### src/rtl/priority_encoder_arbiter.sv
`default_nettype none
// ============================================================================
// Module   : priority_encoder_arbiter
// Brief    : Synchronises and stability-filters a request vector, then grants
//            one index (fixed MSB-first or round-robin) over valid/ack.
// Revision : 1.0 - initial release
// ============================================================================
module priority_encoder_arbiter #(
    parameter  int NUM_IN        = 18,
    parameter  int STABLE_CYCLES = 4,
    localparam int OUT_W         = $clog2(NUM_IN)
) (
    input  logic              clk,
    input  logic              rst,
    input  logic [NUM_IN-1:0] req_i,
    input  logic              mode_i,
    input  logic              ack_i,
    output logic [OUT_W-1:0]  index_o,
    output logic              valid_o,
    output logic              none_o,
    output logic              change_o
);

    localparam int                 c_cnt_w   = $clog2(STABLE_CYCLES + 1);
    localparam logic [c_cnt_w-1:0] c_cnt_max = c_cnt_w'(STABLE_CYCLES);
    localparam logic [c_cnt_w-1:0] c_cnt_arm = c_cnt_w'(STABLE_CYCLES - 1);

    localparam logic [0:0] c_idle  = 1'b0;
    localparam logic [0:0] c_issue = 1'b1;

    logic [NUM_IN-1:0]  r_s1;
    logic [NUM_IN-1:0]  r_s2;
    logic [NUM_IN-1:0]  r_prev;
    logic [NUM_IN-1:0]  r_filt;
    logic [c_cnt_w-1:0] r_cnt;
    logic               r_change;
    logic               r_none;

    logic [0:0]         r_state;
    logic [OUT_W-1:0]   r_index;
    logic               r_valid;
    logic [OUT_W-1:0]   r_ptr;

    logic [0:0]         w_state_nxt;
    logic [OUT_W-1:0]   w_index_nxt;
    logic               w_valid_nxt;
    logic [OUT_W-1:0]   w_ptr_nxt;

    logic [OUT_W-1:0]   w_fix_idx;
    logic [OUT_W-1:0]   w_lo_idx;
    logic [OUT_W-1:0]   w_hi_idx;
    logic               w_lo_hit;
    logic [OUT_W-1:0]   w_sel;

    // Input synchroniser and stability filter
    always_ff @(posedge clk or posedge rst) begin
        if (rst) begin
            r_s1     <= '0;
            r_s2     <= '0;
            r_prev   <= '0;
            r_filt   <= '0;
            r_cnt    <= '0;
            r_change <= 1'b0;
            r_none   <= 1'b1;
        end else begin
            r_s1     <= req_i;
            r_s2     <= r_s1;
            r_prev   <= r_s2;
            r_change <= 1'b0;
            r_none   <= (r_filt == '0);
            if (r_s2 != r_prev) begin
                r_cnt <= '0;
            end else begin
                if (r_cnt != c_cnt_max) begin
                    r_cnt <= r_cnt + c_cnt_w'(1);
                end
                if (r_cnt == c_cnt_arm) begin
                    r_filt   <= r_s2;
                    r_change <= (r_s2 != r_filt);
                end
            end
        end
    end

    // Ascending scan: last hit below ptr is the round-robin winner; last hit
    // at or above ptr is the wrap-around winner; last hit overall is fixed.
    always_comb begin
        w_fix_idx = '0;
        w_lo_idx  = '0;
        w_hi_idx  = '0;
        w_lo_hit  = 1'b0;
        for (int i = 0; i < NUM_IN; i++) begin
            if (r_filt[i]) begin
                w_fix_idx = OUT_W'(i);
                if (OUT_W'(i) < r_ptr) begin
                    w_lo_idx = OUT_W'(i);
                    w_lo_hit = 1'b1;
                end else begin
                    w_hi_idx = OUT_W'(i);
                end
            end
        end
        if (!mode_i) begin
            w_sel = w_fix_idx;
        end else if (w_lo_hit) begin
            w_sel = w_lo_idx;
        end else begin
            w_sel = w_hi_idx;
        end
    end

    always_ff @(posedge clk or posedge rst) begin
        if (rst) begin
            r_state <= c_idle;
            r_index <= '1;
            r_valid <= 1'b0;
            r_ptr   <= '0;
        end else begin
            r_state <= w_state_nxt;
            r_index <= w_index_nxt;
            r_valid <= w_valid_nxt;
            r_ptr   <= w_ptr_nxt;
        end
    end

    // Grant is frozen in ISSUE until acked; no revocation
    always_comb begin
        w_state_nxt = r_state;
        w_index_nxt = r_index;
        w_valid_nxt = r_valid;
        w_ptr_nxt   = r_ptr;
        case (r_state)
            c_idle: begin
                if (r_filt != '0) begin
                    w_index_nxt = w_sel;
                    w_valid_nxt = 1'b1;
                    w_state_nxt = c_issue;
                end else begin
                    w_index_nxt = '1;
                    w_valid_nxt = 1'b0;
                end
            end
            c_issue: begin
                if (ack_i) begin
                    w_valid_nxt = 1'b0;
                    w_ptr_nxt   = r_index;
                    w_state_nxt = c_idle;
                end
            end
            default: begin
                w_state_nxt = c_idle;
                w_index_nxt = '1;
                w_valid_nxt = 1'b0;
            end
        endcase
    end

    assign index_o  = r_index;
    assign valid_o  = r_valid;
    assign none_o   = r_none;
    assign change_o = r_change;

endmodule
`default_nettype wire

### config.mk
export PLATFORM = ihp-sg13g2
export DESIGN_NAME = priority_encoder_arbiter
export DESIGN_NICKNAME = d
export VERILOG_FILES = /design/src/rtl/priority_encoder_arbiter.sv
export SDC_FILE = /design/constraint.sdc
export NUM_CORES = 1
export LEC_CHECK = 0
export ABC_AREA = 1
export BUFFER_PORTS_ARGS = -buffer_cell sg13g2_buf_2
export CORE_ASPECT_RATIO = 1.2
export CORE_UTILIZATION = 35
export CTS_BUF_LIST = sg13g2_buf_8
export DETAILED_ROUTE_END_ITERATION = 8
export PLACE_DENSITY_LB_ADDON = 0.3
export SLEW_MARGIN = 25
export SYNTH_ARGS = -nofsm -noshare
export SYNTH_HDL_FRONTEND = slang
export SYNTH_SLANG_ARGS = --single-unit
### constraint.sdc
create_clock -name clk -period 2.6 [get_ports clk]
set_clock_uncertainty 0.2 [all_clocks]
set_input_delay 0.39 -clock clk [delete_from_list [all_inputs] [get_ports clk]]
set_output_delay 0.39 -clock clk [all_outputs]
set_load 0.01 [all_outputs]
==> metrics.txt <==
CP Capture Type flop; #FFs+latches synth 89; CTS tree done; Syn Inst Count 439; first-pass GRT wire length 19800 µm; Pleak 800 nW; CTS Root Cell buf_8; largest net degree at the start of global routing 17; DP HPWL 9520 µm; Synth Cell Area 7420 µm²; Worst EP arrival 2.07 ns; syn_nets 461; cts repair resizes 0; Final GP Congestion 0.499; Tightest Hold Check Type reg2reg; Seq pwr share 0.668; total power 0.00283 W; final worst-path cycle share 0.834; Synth Flop Type dfrbpq_1; required time of the critical path 2.51 ns; crit path cell chain nor2_1, nand2_1, o21ai_1, nand2b_1, nand2_1, nor4_1, nand3b_1, nor4_2, nand2_1, nand4_1, o21ai_1; Final Max Tran Viols 0; vias in the first global route 3095; antenna-violating nets left 0; Crit Path Max Fanout 7; Max-slew headroom 0.859; most used cell, CP nand2_1; crit path kind reg2reg; maximum clock rate 461 MHz; H-Tree Depth 4; DRC errors left 0; Metal4 Track Usage GR 0.00260; total grt overflow 0; Metal3 WL 5070 µm; top cells by count, synth dfrbpq_1 (89), nand2_1 (84), inv_1 (67); Site Rows 41; failing checks hold timing, fanout limit; initial antenna violation count 0; clk sinks 89; Worst VDD drop 4.44 mV; chip width 168 µm; Tmin final 2.17 ns; ANT cells 0; Skew-Pair Late Insertion Delay 0.23 ns; Clock Tree Buf Depth 2; global route hottest layer Metal2; wire per inst 23.6 µm; mux contribution to synthesized area 0.0196; vias per cell 5.95; Avg Inst Size Synth 16.9 µm²; Int Pwr 0.00240 W; endpoints failing hold 3; hold slack -0.00357 ns; simple-gate share of the synthesized area 0.196; io pins 30; via count 3116; post-synth top area share 0.588; final WL 12400 µm; slowest stage cell, crit path nand3b_1; Area contributors post-synth dfrbpq_1 (59%), nand2_1 (8.2%), o21ai_1 (5.1%); drt pass-1 iters 4; Synth area leader dfrbpq_1; unrepaired setup endpoints after global routing no; setup TNS 0 ns; CTS Buf Count 17; max-fanout violation count 1; die height 194 µm; portion of total power attributed to the clock network 0.294; Worst-Margin Slew 0.353 ns; Distinct cells, synth 29; WL Metal4 739 µm; Setup violations, final 0; starting density of the core 0.361; Metal3 Usage GRT 0.0766; cell with the most instances after synthesis dfrbpq_1; MaxCap Viol Count 0; sequential area share after synthesis 0.588; largest family of logic cells by synthesized area simple AND/OR/NAND/NOR gates; P_sw 0.000429 W; complex-gate fraction of the synthesized area 0.0941; PD cells 335 nW/µm²; critical path launch point type flop; Sw Share 0.152; DR iter-0 viols 197; placeable core area 20500 µm²; Tot GR Track Use 0.0527; Synth warnings 1; clock slew at reported path FFs 0.03 ns; grt Metal2 use 0.138; port bufs 29; Die Area 32600 µm²; XOR/XNOR share of the synthesized area 0.0391; Taps Inserted 0; share of cells above drive strength 1 0.113; Comb pwr share 0.039; WL Metal2 6560 µm; Layout Nets 541; outcome finished with violations; CP max stage delay 0.26 ns; Area Growth Syn to Fin 14.0%
flip-flops by register name (all words and copies together), names as in the netlist:
signal    count
none_o        1
r_cnt         3
change_o      1
r_s1         18
index_o       5
r_state       1
r_filt       18
r_prev       18
valid_o       1
r_s2         18
r_ptr         5
timing repair:
item / 4_1_cts / 5_1_grt
hold endpoints to repair: 15 / 0
hold buffers: 15 / 0
setup buffers: 0 / 0
through the flow:
| step | util | hold slack (ns) | cells | setup WS [ns] | cell area, µm² |
|---|---|---|---|---|---|
| 3_3_place_gp | 0.379 | -0.0163 | 485 | 0.484 | 7770 |
| 3_5_place_dp | 0.379 | -0.0158 | 485 | 0.480 | 7770 |
| 6_report | 0.412 | -0.00357 | 524 | 0.432 | 8460 |
| 5_1_grt | 0.412 | 0.00268 | 524 | 0.250 | 8460 |
| 2_1_floorplan | - | -0.0164 | 439 | 0.264 | 7420 |
| 4_1_cts | 0.412 | 0.000329 | 524 | 0.471 | 8460 |
power groups by stage:
stage	clock, W	sequential (W)	combinational (W)
final	0.000832	0.00189	0.000109
after detailed placement	0	0.00191	0.0000959
after global routing	0.000911	0.00189	0.000121
after global placement	0	0.00191	0.0000946
after floorplan	0	0.00191	0.0000688
after CTS	0.000859	0.00189	0.000109
metal layers:
layer	vias up	part of all wire
Metal1	1673	-
Metal2	1350	0.53
Metal3	93	0.41
Metal4	0	0.060
Metal5	-	0
layout make-up:
| type | count | area (µm²) |
|---|---|---|
| Clock buffer | 17 | 401 |
| Clock inverter | 7 | 38.1 |
| Sequential cell | 89 | 4360 |
| Timing Repair Buffer | 66 | 677 |
| Inverter | 70 | 390 |
| Fill cell | 1255 | 12100 |
| Multi-Input combinational cell | 275 | 2590 |
critical path, delay by kind of cell (launching register included):
family / cells / cell delay (ns)
DFF: 1 / 0.23
AOI/OAI and AO/OA: 2 / 0.18
and+or+nand+nor: 9 / 1.41
layout by cell type, fill, tap and decap left out, types with 2 or more instances in the layout:
cell type,synthesis,routed
nor4_1,7,7
nor2_1,25,25
nand3_1,17,17
nand3b_1,4,4
nand2_2,2,2
buf_8,0,17
inv_2,2,2
nand2_1,84,84
buf_1,3,20
a22oi_1,8,8
o21ai_1,42,42
nand2b_1,7,7
inv_1,67,74
nand4_1,11,11
a21o_1,3,3
dfrbpq_1,89,89
xnor2_1,16,16
dlygate4sd3_1,0,15
a221oi_1,2,2
mux2_1,8,8
a21oi_1,18,18
xor2_1,4,4
nor2_2,5,5
buf_2,1,30
nor3_1,8,8
cells by family (layout without fill, tap and decap cells):
family / after synthesis / count (layout)
simple gates: 174 / 174
buf+inv: 75 / 160
compound gates: 73 / 73
xor+xnor: 20 / 20
mux: 8 / 8
flops: 89 / 89
final timing paths:
check,endpoint,slack [ns],depth (start not counted),start
min in group asynchronous,r_s2[13],0.39,3,rst
worst max-delay path,index_o[2],0.43,11,r_ptr[2]
max in group asynchronous,r_ptr[3],1.32,5,rst
worst min-delay path,r_s2[3],-0.004,0,r_s1[3]
worst max register to register,index_o[2],0.43,11,r_ptr[2]
worst min register to register,r_s2[3],-0.004,0,r_s1[3]
(Power assumes the default switching activity.)
